[src/rtl/trisc_seq_pkg.sv]
`default_nettype none
// ============================================================================
// Module   : trisc_seq_pkg
// Purpose  : Shared types and constants for the trisc program-counter
//            sequencer: FSM state encoding and the opcodes it decodes itself.
// Revision : 1.0  initial release
// ============================================================================
package trisc_seq_pkg;

    localparam int OPCODE_W = 4;

    localparam logic [OPCODE_W-1:0] OP_HALT = 4'hF;
    localparam logic [OPCODE_W-1:0] OP_JMP  = 4'hE;
    localparam logic [OPCODE_W-1:0] OP_JZ   = 4'hD;

    typedef enum logic [3:0] {
        RST        = 4'd0,
        IDLE       = 4'd1,
        FETCH      = 4'd2,
        DECODE     = 4'd3,
        EXEC       = 4'd4,
        STEP       = 4'd5,
        LOAD       = 4'd6,
        HALTSTATE  = 4'd7,
        FAULTSTATE = 4'd8
    } state_e;

endpackage
`default_nettype wire

[src/rtl/seq_wait_timer.sv]
`default_nettype none
// ============================================================================
// Module   : seq_wait_timer
// Purpose  : FETCH timeout counter. Counts enabled cycles since the last
//            clear; tc is high during the MAX_WAIT-th enabled cycle.
// Ports    : clk    in   clock
//            rst_n  in   asynchronous active-low reset
//            clr    in   synchronous clear (takes priority over en)
//            en     in   count enable
//            tc     out  terminal count reached
// Revision : 1.0  initial release
// ============================================================================
module seq_wait_timer #(
    parameter int MAX_WAIT = 15
) (
    input  logic clk,
    input  logic rst_n,
    input  logic clr,
    input  logic en,
    output logic tc
);

    localparam int              CW     = $clog2(MAX_WAIT + 1);
    // count_q holds the number of completed wait cycles, so the current
    // cycle is the MAX_WAIT-th one when MAX_WAIT-1 cycles have elapsed.
    localparam logic [CW-1:0]   TC_VAL = CW'(MAX_WAIT - 1);

    logic [CW-1:0] count_q;
    logic [CW-1:0] count_d;

    assign tc = (count_q == TC_VAL);

    always_comb begin
        count_d = count_q;
        if (clr) begin
            count_d = '0;
        end else if (en && !tc) begin
            count_d = count_q + CW'(1);
        end
    end

    always_ff @(posedge clk or negedge rst_n) begin
        if (!rst_n) begin
            count_q <= '0;
        end else begin
            count_q <= count_d;
        end
    end

endmodule
`default_nettype wire

[src/rtl/pc_sequencer.sv]
`default_nettype none
// ============================================================================
// Module   : pc_sequencer
// Purpose  : Fetch/decode/step controller for the trisc program counter.
//            Runs the instruction-memory handshake, pulses EXEC_EN for ALU
//            ops, and drives registered one-cycle active-low COUNT/LOAD/CLEAR
//            strobes to the external edge-sensitive PC counter.
// Ports    : CLK, CLEAR (async active-low reset), RUN, MEM_ACK, MEM_DATA[W],
//            PC[N] (counter feedback), ZFLAG  -> inputs
//            MEM_REQ, IR[W], PC_COUNT, PC_LOAD, PC_CLEAR, PC_TARGET[N],
//            EXEC_EN, HALTED, FAULT           -> outputs (all registered)
// Options  : PC_WRAP_TRAP_EN - when defined, a STEP with PC all-ones
//            suppresses the count strobe and enters FAULTSTATE instead of
//            wrapping. When undefined the PC input is unused.
// Revision : 1.0  initial release
// ============================================================================
module pc_sequencer
    import trisc_seq_pkg::*;
#(
    parameter int N        = 4,
    parameter int W        = 8,
    parameter int MAX_WAIT = 15
) (
    input  logic         CLK,
    input  logic         CLEAR,
    input  logic         RUN,
    input  logic         MEM_ACK,
    input  logic [W-1:0] MEM_DATA,
    input  logic [N-1:0] PC,
    input  logic         ZFLAG,
    output logic         MEM_REQ,
    output logic [W-1:0] IR,
    output logic         PC_COUNT,
    output logic         PC_LOAD,
    output logic         PC_CLEAR,
    output logic [N-1:0] PC_TARGET,
    output logic         EXEC_EN,
    output logic         HALTED,
    output logic         FAULT
);

    state_e         state_q,    state_d;
    logic [W-1:0]   ir_q,       ir_d;
    logic [N-1:0]   target_q,   target_d;
    logic           mem_req_q,  mem_req_d;
    logic           count_n_q,  count_n_d;
    logic           load_n_q,   load_n_d;
    logic           clear_n_q,  clear_n_d;
    logic           exec_en_q,  exec_en_d;
    logic           halted_q,   halted_d;
    logic           fault_q,    fault_d;

    logic [OPCODE_W-1:0] opcode;
    logic [N-1:0]        operand;
    logic                wait_tc;
    logic                wrap_trap;

    assign opcode  = ir_q[W-1 -: OPCODE_W];
    assign operand = ir_q[N-1:0];

`ifdef PC_WRAP_TRAP_EN
    // PC only changes on a strobe, so it is stable both when STEP is
    // entered and while in STEP; the same term gates the strobe and exit.
    assign wrap_trap = (PC == {N{1'b1}});
`else
    assign wrap_trap = 1'b0;
    logic unused_pc;
    assign unused_pc = ^PC;
`endif

    // Timer restarts on every FETCH entry and whenever an ack lands.
    seq_wait_timer #(
        .MAX_WAIT (MAX_WAIT)
    ) u_wait_timer (
        .clk   (CLK),
        .rst_n (CLEAR),
        .clr   ((state_q != FETCH) || MEM_ACK),
        .en    (state_q == FETCH),
        .tc    (wait_tc)
    );

    always_comb begin
        state_d  = state_q;
        ir_d     = ir_q;
        target_d = target_q;

        case (state_q)
            RST:    state_d = IDLE;
            IDLE:   if (RUN) state_d = FETCH;
            FETCH: begin
                // Ack has priority over the timeout on the terminal cycle.
                if (MEM_ACK) begin
                    ir_d    = MEM_DATA;
                    state_d = DECODE;
                end else if (wait_tc) begin
                    state_d = FAULTSTATE;
                end
            end
            DECODE: begin
                case (opcode)
                    OP_HALT: state_d = HALTSTATE;
                    OP_JMP: begin
                        target_d = operand;
                        state_d  = LOAD;
                    end
                    OP_JZ: begin
                        if (ZFLAG) begin
                            target_d = operand;
                            state_d  = LOAD;
                        end else begin
                            state_d = STEP;
                        end
                    end
                    default: state_d = EXEC;
                endcase
            end
            EXEC:   state_d = STEP;
            STEP: begin
                if (wrap_trap) state_d = FAULTSTATE;
                else           state_d = RUN ? FETCH : IDLE;
            end
            LOAD:       state_d = RUN ? FETCH : IDLE;
            HALTSTATE:  state_d = HALTSTATE;
            FAULTSTATE: state_d = FAULTSTATE;
            default:    state_d = RST;
        endcase

        // Outputs are decoded from the state being entered and registered
        // with it, so each strobe is a clean flop output for one cycle.
        mem_req_d = (state_d == FETCH);
        exec_en_d = (state_d == EXEC);
        count_n_d = !((state_d == STEP) && !wrap_trap);
        load_n_d  = (state_d != LOAD);
        clear_n_d = (state_d != RST);
        halted_d  = (state_d == HALTSTATE);
        fault_d   = (state_d == FAULTSTATE);
    end

    always_ff @(posedge CLK or negedge CLEAR) begin
        if (!CLEAR) begin
            state_q   <= RST;
            ir_q      <= '0;
            target_q  <= '0;
            mem_req_q <= 1'b0;
            count_n_q <= 1'b1;
            load_n_q  <= 1'b1;
            clear_n_q <= 1'b0;
            exec_en_q <= 1'b0;
            halted_q  <= 1'b0;
            fault_q   <= 1'b0;
        end else begin
            state_q   <= state_d;
            ir_q      <= ir_d;
            target_q  <= target_d;
            mem_req_q <= mem_req_d;
            count_n_q <= count_n_d;
            load_n_q  <= load_n_d;
            clear_n_q <= clear_n_d;
            exec_en_q <= exec_en_d;
            halted_q  <= halted_d;
            fault_q   <= fault_d;
        end
    end

    assign MEM_REQ   = mem_req_q;
    assign IR        = ir_q;
    assign PC_COUNT  = count_n_q;
    assign PC_LOAD   = load_n_q;
    assign PC_CLEAR  = clear_n_q;
    assign PC_TARGET = target_q;
    assign EXEC_EN   = exec_en_q;
    assign HALTED    = halted_q;
    assign FAULT     = fault_q;

endmodule
`default_nettype wire
[config.mk]
export PLATFORM = ihp-sg13g2
export DESIGN_NAME = pc_sequencer
export DESIGN_NICKNAME = d
export VERILOG_FILES = /design/src/rtl/trisc_seq_pkg.sv /design/src/rtl/seq_wait_timer.sv /design/src/rtl/pc_sequencer.sv
export SDC_FILE = /design/constraint.sdc
export NUM_CORES = 1
export LEC_CHECK = 0
export ABC_CLOCK_PERIOD_IN_PS = 2100
export BUFFER_PORTS_ARGS = -buffer_cell sg13g2_buf_4
export CORE_UTILIZATION = 40
export CTS_BUF_LIST = sg13g2_buf_4 sg13g2_buf_8 sg13g2_buf_16
export CTS_CLUSTER_DIAMETER = 120
export DETAILED_ROUTE_END_ITERATION = 8
export PLACE_DENSITY_LB_ADDON = 0.08
export SLEW_MARGIN = 20
export SYNTH_ARGS = -nofsm -noshare
export SYNTH_HDL_FRONTEND = slang
export SYNTH_SLANG_ARGS = --single-unit
[constraint.sdc]
create_clock -name CLK -period 2.1 [get_ports CLK]
set_input_delay 0.42 -clock CLK [delete_from_list [all_inputs] [get_ports CLK]]
set_output_delay 0.42 -clock CLK [all_outputs]
set_load 0.02 [all_outputs]
# Word level (Yosys, flattened, before mapping)
# Index checks and enable logic that the tools add are counted.
# totals
regBits	27
input_bits	17
# op_classes
addsub	1
eq_ne	20
mux	11
n_reduce_logical	11
# op_table
cell	count
$pmux 4 s8	1
$eq 4x3->1 const B	7
$eq 4x4->1 const B	6
$mux 4	6
$eq 4x2->1 const B	3
$pmux 4 s2	1
$pmux 2 s3	1
$add 4x1->4 const B	1
$eq 4x1->1 const B	1
$logic_not 4->1	1
$mux 2	2
$ne 4x2->1 const B	1
$ne 4x3->1 const B	1
$reduce_bool 2->1	2
$reduce_bool 4->1	1
$reduce_and 3->1	1
$logic_not 1->1	2
$ne 2x2->1 const B	1
$reduce_and 2->1	1
$reduce_or 2->1	1
$logic_and 1x1->1	1
$logic_or 1x1->1	1

# Depth between registers and ports, before layout
# Gate-level depths: netlist of the first run.
# depth
depth_word	6
mapped_depth	7
ltp_nobuf	5

# By module
# A second synthesis of the first run with hierarchy kept.
# hier_totals
cells_unflattened	104
area_unflattened_um2	2137.3
# by_module_without_submodules
module	n_inst	cells_per_inst	area_per_inst_um2	seq_area_each_um2
pc_sequencer	1	86	1801.6	1077.8
seq_wait_timer	1	18	335.7	196.0

# Worst setup path before layout of the first run
# No wires, ideal clock.
# synth_timing
kind	input-to-reg
start	in RUN
end	reg target_q[0], in the netlist PC_TARGET[0]
arrival_ns	1.194
required_ns	1.978
setup_slack_ns	0.784
path_stages	6
path_cell_list	mux2_1 > a21o_1 > a221oi_1 > nand3b_1 > buf_4 > mux2_1
# synth_rtl
item	line_no	text
from (decl)	pc_sequencer.sv:26	input logic RUN,
to (signal assigned)	pc_sequencer.sv:154	target_q <= target_d;
to (decl)	pc_sequencer.sv:44	logic [N-1:0] target_q, target_d;

# Worst setup path after layout of the first run
# layout_timing
start	reg state_q[2]
end	reg target_q[0], in the netlist PC_TARGET[0]
# layout_via
elab_chain_cells	2
# layout_lines
item	line_no	text
from (decl)	pc_sequencer.sv:42	state_e state_q, state_d;
from (signal assigned)	pc_sequencer.sv:152	state_q <= state_d;
$eq 4x2->1	pc_sequencer.sv:87	case (state_q)
$reduce_and 3->1 (no line)	--	
# Every way passes these cells.
# A chain may end at the register's enable or synchronous reset.

==> results.txt, run 1 <==
Root Buffer -> buf_4
Die Area -> 11500 sq um
post-DR wirelength/cell -> 23.8 microns
Reg power frac -> 0.581
fin crit share -> 0.649
RePlAce Congestion -> 0.505
die width -> 107 microns
crit path kind -> flop to flop
dpl cell area -> 2520 sq um
largest net degree at the start of global routing -> 9
f_max -> 734 MHz
CTS sink cnt -> 26
CP Cell Sequence -> buf_1 > nand2b_1 > nor4_1 > a221oi_1 > nand3b_1 > mux2_1
CP Capture Type -> flop
Via Count -> 772
crit path DAT -> 1440 ps
DRC -> 0
sequential area share after synthesis -> 0.609
first-pass GRT wire length -> 5360 microns
HP Start -> state_q[2]
Slew Limit Fails -> 0
All-Layer GR Usage -> 0.0444
FF-to-FF End -> PC_TARGET[0]
share of layout cells above drive strength 1 -> 0.283
CP Launch Type -> flop
# diodes -> 0
Combinational Power Share -> 0.305
starting density of the core -> 0.427
# port buffers -> 31
Resized cells post-CTS -> 0
Hold Path Sink -> state_q[3]
power per cell area -> 656 nW/um^2
CP max stage delay -> 320 ps
R2R depth -> 6
CTS Hold Bufs -> 0
pre-CTS setup slack -> 592 ps
synth unique cells -> 26
CTS H-tree lvls -> 2
NumNets Final -> 155
mux cell area share after synthesis -> 0.113
Syn Nets -> 115
WP data required -> 2180 ps
Synth top area share -> 0.609
slowest stage cell on the critical path -> nand3b_1
die height -> 107 microns
HPWL after DPL -> 2570 microns
cell area after synthesis -> 2090 sq um
Worst Setup SP -> state_q[2]
area leader, netlist -> dfrbpq_1
R2R setup slack -> 740 ps
initial DRC count -> 30
hold_ws -> 276 ps
clock share of power -> 0.113
Tap Count -> 0
Warnings, synthesis -> 1
flip-flop and latch count after synthesis -> 26
Tightest Pin Transition -> 296 ps
Clock Skew -> 4.44 ps
Relative slew margins -> 0.882
core area -> 4900 sq um
max-fanout violation count -> 0
Synth area leaders -> dfrbpq_1, mux2_1, a21oi_1
Fill cells -> 275
Net Sw Power -> 0.000419 W
TritonCTS clock tree -> done
cts bufs inserted -> 5
Post-Route WL -> 3290 microns
antenna viol nets, final -> 0
Area Overhead vs Synth -> 24.3%
first drt pass iteration count -> 3
largest family of logic cells by synthesized area -> simple AND/OR/NAND/NOR gates
min Tclk post-route -> 1360 ps
post-synthesis simple-gate area fraction -> 0.161
Compound-Gate Fraction of Synth Area -> 0.0529
clock latency on the worst-skew pair -> 190 ps
Final setup violation count -> 0
Total Neg Setup Slack -> 0 ps
synthesized area per cell -> 21.3 sq um
Vias/cell -> 5.59
critical path's top delay family -> simple AND/OR/NAND/NOR gates
internal power -> 0.00129 W
vias in the first global route -> 870
Leakage -> 160 nW
post-synthesis xor/xnor area fraction -> 0.0139
Row Count -> 18
Mapped Cells -> 98
Setup WS post-layout -> 738 ps
Clock Tree Buf Depth -> 2
top-level I/O count -> 36
worst hold stages -> 1
WP buf/inv -> 1
Sw Share -> 0.246
Fin. Hold Viols -> 0
final instance area -> 2600 sq um
max cap viols -> 0
Clock transition at path regs -> 50 ps
Worst R2R Start -> state_q[2]
initial antenna violation count -> 0
crit-path max FO -> 7
Peak supply drop -> 3.52 mV
postcts setup bufs -> 0
total grt overflow -> 0
RSZ-0062 raised after global routing -> no
Hold WC Path Type -> flop to flop
status -> completed
-- metal layers --
| metal | track usage | routed length (microns) | vias to the layer above |
|---|---|---|---|
| Metal5 | 0 | 0 | - |
| Metal4 | 0 | 17 | 0 |
| Metal3 | 0.0701 | 1490 | 6 |
| Metal2 | 0.112 | 1780 | 330 |
| Metal1 | - | - | 436 |
-- power by group through the flow --
stage / Sequential (W) / Clock [W] / Combinational (W)
final: 0.000992 / 0.000193 / 0.000521
after global routing: 0.00101 / 0.000223 / 0.000571
after floorplan: 0.00106 / 0 / 0.000249
after global placement: 0.00100 / 0 / 0.000529
after detailed placement: 0.00101 / 0 / 0.000531
after CTS: 0.000997 / 0.000202 / 0.000533
-- placed cells by master (no fill, tap or decap) --
master    Yosys  routed
and4_1        1       1
a21oi_1       6       6
buf_4         1      36
mux2_1       13      13
nor2b_1       2       2
nor3_1        6       6
a21o_1        1       1
nor3_2        1       1
nor4_1        2       2
or3_1         1       1
nand2b_2      1       1
nand2_1       5       5
nand2_2       1       1
a221oi_1      1       1
nand3_1       2       2
nand2b_1      4       4
inv_1         8      10
a22oi_1       1       1
nor2_1        5       5
xnor2_1       2       2
dfrbpq_1     26      26
and2_1        1       1
nand3b_1      1       1
o21ai_1       2       2
buf_1         0       5
and3_1        2       2
-- flip-flops by register name, summed over array words and instances (netlist names) --
register              flops
IR                        8
u_wait_timer.count_q      4
PC_LOAD                   1
MEM_REQ                   1
state_q                   4
EXEC_EN                   1
PC_CLEAR                  1
PC_COUNT                  1
HALTED                    1
PC_TARGET                 4
-- how the worst max path moves through the flow --
stage | depth (start not counted) | slack, ps | to
2_1_floorplan | 6 | 780 | PC_TARGET[0]
3_3_place_gp | 6 | 610 | PC_TARGET[2]
3_5_place_dp | 6 | 590 | PC_TARGET[0]
4_1_cts | 6 | 710 | PC_TARGET[1]
5_1_grt | 6 | 620 | PC_TARGET[1]
6_report | 6 | 740 | PC_TARGET[0]
-- cells in the mapped netlist --
cell type	number
and2_1	1
nor3_1	6
a21o_1	1
buf_4	1
a22oi_1	1
mux2_1	13
nor2b_1	2
nand2b_2	1
xnor2_1	2
o21ai_1	2
inv_1	8
nand3b_1	1
dfrbpq_1	26
nor3_2	1
a21oi_1	6
nand3_1	2
nor2_1	5
nand2_2	1
a221oi_1	1
nand2_1	5
nor4_1	2
or3_1	1
and3_1	2
buf_8	2
and4_1	1
nand2b_1	4
-- layout make-up --
| cell class | count | area [sq um] | area share |
|---|---|---|---|
| Inverter | 8 | 43.5 | 0.0167 |
| Clock inverter | 2 | 10.9 | 0.00419 |
| Clock buffer | 5 | 72.6 | 0.0279 |
| Timing Repair Buffer | 36 | 486 | 0.187 |
| Multi-Input combinational cell | 61 | 713 | 0.274 |
| Sequential cell | 26 | 1270 | 0.490 |
-- per-stage QoR --
stage	util	instances	total power (W)
3_3_place_gp	0.514	131	0.00153
5_1_grt	0.531	138	0.00181
6_report	0.531	138	0.00171
4_1_cts	0.531	138	0.00173
3_5_place_dp	0.514	131	0.00154
2_1_floorplan	-	98	0.00130
-- cells by family (layout without fill, tap and decap cells) --
family / Yosys count / count (layout)
multiplexers: 13 / 13
AND/OR/NAND/NOR: 35 / 35
flip-flops: 26 / 26
buffers and inverters: 11 / 51
XOR/XNOR: 2 / 2
AO/OA/AOI/OAI: 11 / 11
Note: power is estimated with default switching activity, not from simulation.
==> inputs of run 2 (changes only) <==
- ABC_CLOCK_PERIOD_IN_PS: 2100 -> 1100
- clock period: 2.1 -> 1.1 ns (I/O delays scaled with it)
==> results.txt, run 2 (synthesis gave the netlist of run 1 again) <==
status -> complete, but fails checks
failing checks -> setup timing
crit-path max FO -> 5
Slew Limit Fails -> 0
power per cell area -> 1210 nW/um^2
CTS sink cnt -> 26
Leakage -> 145 nW
Clock Tree Buf Depth -> 2
Via Count -> 887
register area -> 1280 sq um
cts bufs inserted -> 5
die height -> 107 microns
Die Area -> 11500 sq um
area of the multi-input gates -> 728 sq um
dpl cell area -> 2670 sq um
first drt pass iteration count -> 4
clock latency on the worst-skew pair -> 200 ps
CTS Hold Bufs -> 0
crit path kind -> flop to flop
CP Launch Type -> flop
Fin. Hold Viols -> 0
CTS H-tree lvls -> 2
fin crit share -> 1.04
Post-Route WL -> 3580 microns
Tightest Pin Transition -> 224 ps
leading cell types in the layout, fill and taps excluded -> buf_4, buf_1, dfrbpq_1, mux2_1, inv_1
DRC -> 0
Area Overhead vs Synth -> 36.9%
# diodes -> 0
# port buffers -> 31
CP dominant cell by count -> mux2_1
Fill cells -> 266
min Tclk post-route -> 1150 ps
crit path DAT -> 1220 ps
All-Layer GR Usage -> 0.0474
Clock transition at path regs -> 50 ps
RSZ-0062 raised after global routing -> yes
CP Cell Sequence -> mux2_1 > a21o_1 > a221oi_1 > nand3b_1 > buf_4 > mux2_1
starting density of the core -> 0.427
commonest non-fill, non-tap cell in the layout -> buf_4
vias in the first global route -> 953
core area -> 4900 sq um
final instance area -> 2860 sq um
max cap viols -> 0
Setup WS post-layout -> -46.4 ps
CP Capture Type -> flop
Total Power -> 0.00347 W
HPWL after DPL -> 2800 microns
f_max -> 872 MHz
share of layout cells above drive strength 1 -> 0.298
Vias/cell -> 5.28
R2R depth -> 6
slowest stage cell on the critical path -> dfrbpq_2
antenna viol nets, final -> 0
final core utilization -> 0.585
initial DRC count -> 44
NumNets Final -> 184
Clock Skew -> 6.87 ps
die width -> 107 microns
worst hold stages -> 2
first-pass GRT wire length -> 5850 microns
RePlAce Congestion -> 0.547
WP data required -> 1180 ps
Row Count -> 18
Tap Count -> 0
max-fanout violation count -> 0
largest net degree at the start of global routing -> 9
post-DR wirelength/cell -> 21.3 microns
Largest register FFs -> 8
TritonCTS clock tree -> done
Peak supply drop -> 10.3 mV
Relative slew margins -> 0.911
CP max stage delay -> 200 ps
Root Buffer -> buf_4
initial antenna violation count -> 0
top-level I/O count -> 36
Final setup violation count -> 4
hold_ws -> 209 ps
Hold WC Path Type -> input port to flop
total grt overflow -> 0
==> run 2: cell count changes in the layout (fill, tap and decap cells not counted) <==
cell and delta:
inv_1 +1, nand2_2 +1, nor2b_2 +1, nor2b_1 -1, nor3_1 -1, buf_1 +26
buf_2 +1, dfrbpq_1 -5, buf_8 +1, nor3_2 +1, dfrbpq_2 +5, buf_4 +1
nand2_1 -1
==> run 2: report_power, final <==
group | internal, W | switching, W | total [W]
logic | 0.000672 | 0.000548 | 0.00122
clock network | 0.000176 | 0.000201 | 0.000377
registers | 0.00174 | 0.000127 | 0.00187
==> run 2: repair_timing <==
| item | in CTS | in global routing |
|---|---|---|
| pin swaps | 4 | 2 |
| setup endpoints to repair | 6 | 18 |
| gates resized for setup | 2 | 5 |
| setup buffers | 6 | 4 |
| cloned | 0 | 0 |
==> run 2: layout make-up <==
type	count	share of cell area
Timing Repair Buffer	65	0.252
Inverter	8	0.0152
Clock buffer	5	0.0253
Clock inverter	3	0.00570
Multi-Input combinational cell	61	0.254
Sequential cell	26	0.448
==> run 2: critical path, delay by kind of cell, from the launching register on <==
kind / cells / cell delay, ps
muxes: 2 / 320
AOI/OAI and AO/OA: 2 / 290
buffers and inverters: 1 / 110
DFF: 1 / 200
and+or+nand+nor: 1 / 120
==> run 2: stage by stage <==
stage	cells	setup slack, ps	setup TNS [ps]
2_1_floorplan	98	-55.6	-222
3_3_place_gp	152	-114	-450
3_5_place_dp	152	-127	-486
4_1_cts	165	-54.9	-183
5_1_grt	168	-116	-848
6_report	168	-46.4	-156
==> run 2: layer usage <==
| metal | global-route usage | routed length, microns |
|---|---|---|
| Metal5 | 0 | 0 |
| Metal4 | 0 | 101 |
| Metal3 | 0.0759 | 1580 |
| Metal2 | 0.119 | 1900 |
==> run 2: final timing paths <==
path	slack [ps]	end	from
worst max-delay path	-50	PC_TARGET[1]	state_q[1]
worst min-delay path	210	IR[7]	MEM_DATA[7]
worst max register to register	-50	PC_TARGET[1]	state_q[1]
worst min register to register	300	u_wait_timer.count_q[2]	u_wait_timer.count_q[2]
max in group asynchronous	590	IR[5]	CLEAR
min in group asynchronous	230	IR[2]	CLEAR
==> inputs of run 3 (changes only) <==
- ABC_AREA: not set -> 1
==> results.txt, run 3 <==
Worst R2R Start -> u_wait_timer.count_q[0]
Peak supply drop -> 7.70 mV
largest net degree at the start of global routing -> 9
initial DRC count -> 58
Most used DFF post-synth -> dfrbpq_1
largest family of logic cells by synthesized area -> simple AND/OR/NAND/NOR gates
Final setup violation count -> 0
Root Buffer -> buf_4
Reg power frac -> 0.536
Combinational Power Share -> 0.361
Vias/cell -> 5.24
NumNets Final -> 201
CTS sink cnt -> 26
Synth top area share -> 0.605
Slew Limit Fails -> 0
wl on Metal2 -> 2010 microns
post-synthesis xor/xnor area fraction -> 0
Mapped Cells -> 116
# diodes -> 0
post-synthesis simple-gate area fraction -> 0.246
core area -> 4900 sq um
power per cell area -> 1210 nW/um^2
clock share of power -> 0.104
RePlAce Congestion -> 0.493
WP data required -> 1170 ps
f_max -> 957 MHz
Tightest Pin Transition -> 217 ps
Syn Nets -> 133
first-pass GRT wire length -> 5720 microns
Net Sw Power -> 0.000973 W
crit-path max FO -> 4
starting density of the core -> 0.430
CP Capture Type -> flop
Synth area leaders -> dfrbpq_1, nand2_1, mux2_1
flip-flop and latch count after synthesis -> 26
Die Area -> 11600 sq um
Clock Skew -> 2.58 ps
worst hold stages -> 3
status -> completed
synth unique cells -> 22
Fin. Hold Viols -> 0
total grt overflow -> 0
Leakage -> 143 nW
highest metal used -> Metal4
commonest non-fill, non-tap cell in the layout -> buf_4
Total Neg Setup Slack -> 0 ps
antenna viol nets, final -> 0
max-fanout violation count -> 0
RSZ-0062 raised after global routing -> yes
WL Metal4 -> 62 microns
wire length on Metal3 -> 1630 microns
All-Layer GR Usage -> 0.0463
R2R setup slack -> 60 ps
HPWL after DPL -> 2890 microns
CTS H-tree lvls -> 2
CTS Hold Bufs -> 0
Row Count -> 18
top-level I/O count -> 36
leading cell types by count after synthesis -> dfrbpq_1, nand2_1, inv_1
Relative slew margins -> 0.914
min Tclk post-route -> 1040 ps
vias in the first global route -> 971
Clock transition at path regs -> 50 ps
pre-CTS setup slack -> 35.9 ps
non-filler cells, final -> 184
crit path kind -> flop to flop
FF-to-FF End -> u_wait_timer.count_q[3]
WP buf/inv -> 6
Compound-Gate Fraction of Synth Area -> 0.0534
area leader, netlist -> dfrbpq_1
sequential area share after synthesis -> 0.605
CP Cell Sequence -> buf_1 > buf_1 > buf_1 > buf_1 > buf_1 > buf_1 > and4_1 > o21ai_1 > a21oi_1
crit path DAT -> 1110 ps
dpl cells -> 160
critical path's top delay family -> buffers and inverters
Area Overhead vs Synth -> 37.8%
Setup WS post-layout -> 55.2 ps
Tap Count -> 0
cts bufs inserted -> 5
most frequent cell after synthesis -> dfrbpq_1
Via Count -> 964
die width -> 108 microns
dpl cell area -> 2650 sq um
Post-Route WL -> 3700 microns
HP Start -> MEM_DATA[4]
mux cell area share after synthesis -> 0.0517
synthesized area per cell -> 18.1 sq um
final instance area -> 2900 sq um
die height -> 108 microns
leading cell types in the layout, fill and taps excluded -> buf_4, buf_1, dfrbpq_1, nand2_1, inv_1
CP Launch Type -> flop
TritonCTS clock tree -> done
# port buffers -> 31
Clock Tree Buf Depth -> 2
internal power -> 0.00253 W
fin crit share -> 0.950
CP max stage delay -> 190 ps
max cap viols -> 0
share of layout cells above drive strength 1 -> 0.375
Hold Path Sink -> IR[4]
Warnings, synthesis -> 1
Worst Setup SP -> u_wait_timer.count_q[0]
Largest register FFs -> 8
DRC -> 0
R2R depth -> 9
slowest stage cell on the critical path -> dfrbpq_1
hold_ws -> 192 ps
first drt pass iteration count -> 4
CP dominant cell by count -> buf_1
clock latency on the worst-skew pair -> 190 ps
Hold WC Path Type -> input port to flop
Sw Share -> 0.277
post-DR wirelength/cell -> 20.1 microns
initial antenna violation count -> 0
cell area after synthesis -> 2100 sq um
## run 3: area by class of cell
type                            instances  area (sq um)
Inverter                               13          76.2
Clock inverter                          2          10.9
Multi-Input combinational cell         75           766
Sequential cell                        26          1280
Clock buffer                            5          72.6
Fill cell                             262          2000
Timing Repair Buffer                   63           693
## run 3: power by group through the flow
stage / Combinational (W) / Sequential, W / Clock (W)
after floorplan: 0.000534 / 0.00199 / 0
after global placement: 0.00116 / 0.00188 / 0
after detailed placement: 0.00117 / 0.00189 / 0
after CTS: 0.00118 / 0.00188 / 0.000375
after global routing: 0.00140 / 0.00191 / 0.000408
final: 0.00126 / 0.00188 / 0.000364
## run 3: repair_timing
item / 4_1_cts / 5_1_grt
setup endpoints to repair: 0 / 16
setup buffers: 0 / 17
gates resized for setup: 0 / 15
## run 3: worst max-delay path by stage
stage	cells past startpoint	endpoint
6_report	9	u_wait_timer.count_q[3]
5_1_grt	9	PC_TARGET[3]
4_1_cts	9	PC_TARGET[0]
3_5_place_dp	10	PC_TARGET[1]
3_3_place_gp	8	MEM_REQ
2_1_floorplan	8	PC_TARGET[0]
## run 3: kinds of logic after synthesis
family / after synthesis
compound gates: 12
buf+inv: 15
flops: 26
mux: 6
simple gates: 57
## run 3: per-layer routing
| metal | global-route usage | vias up |
|---|---|---|
| Metal4 | 0 | 0 |
| Metal5 | 0 | - |
| Metal1 | - | 535 |
| Metal2 | 0.115 | 421 |
| Metal3 | 0.0753 | 8 |
## run 3: through the flow
step                       util  total power, W
after detailed placement  0.541         0.00307
after CTS                 0.558         0.00343
after floorplan               -         0.00252
after global placement    0.541         0.00304
final                     0.592         0.00351
after global routing      0.592         0.00372
## run 3: tightest hold or removal path: stages
cell and delay [ps]:
buf_4 60, nand2_1 40, o21ai_1 40
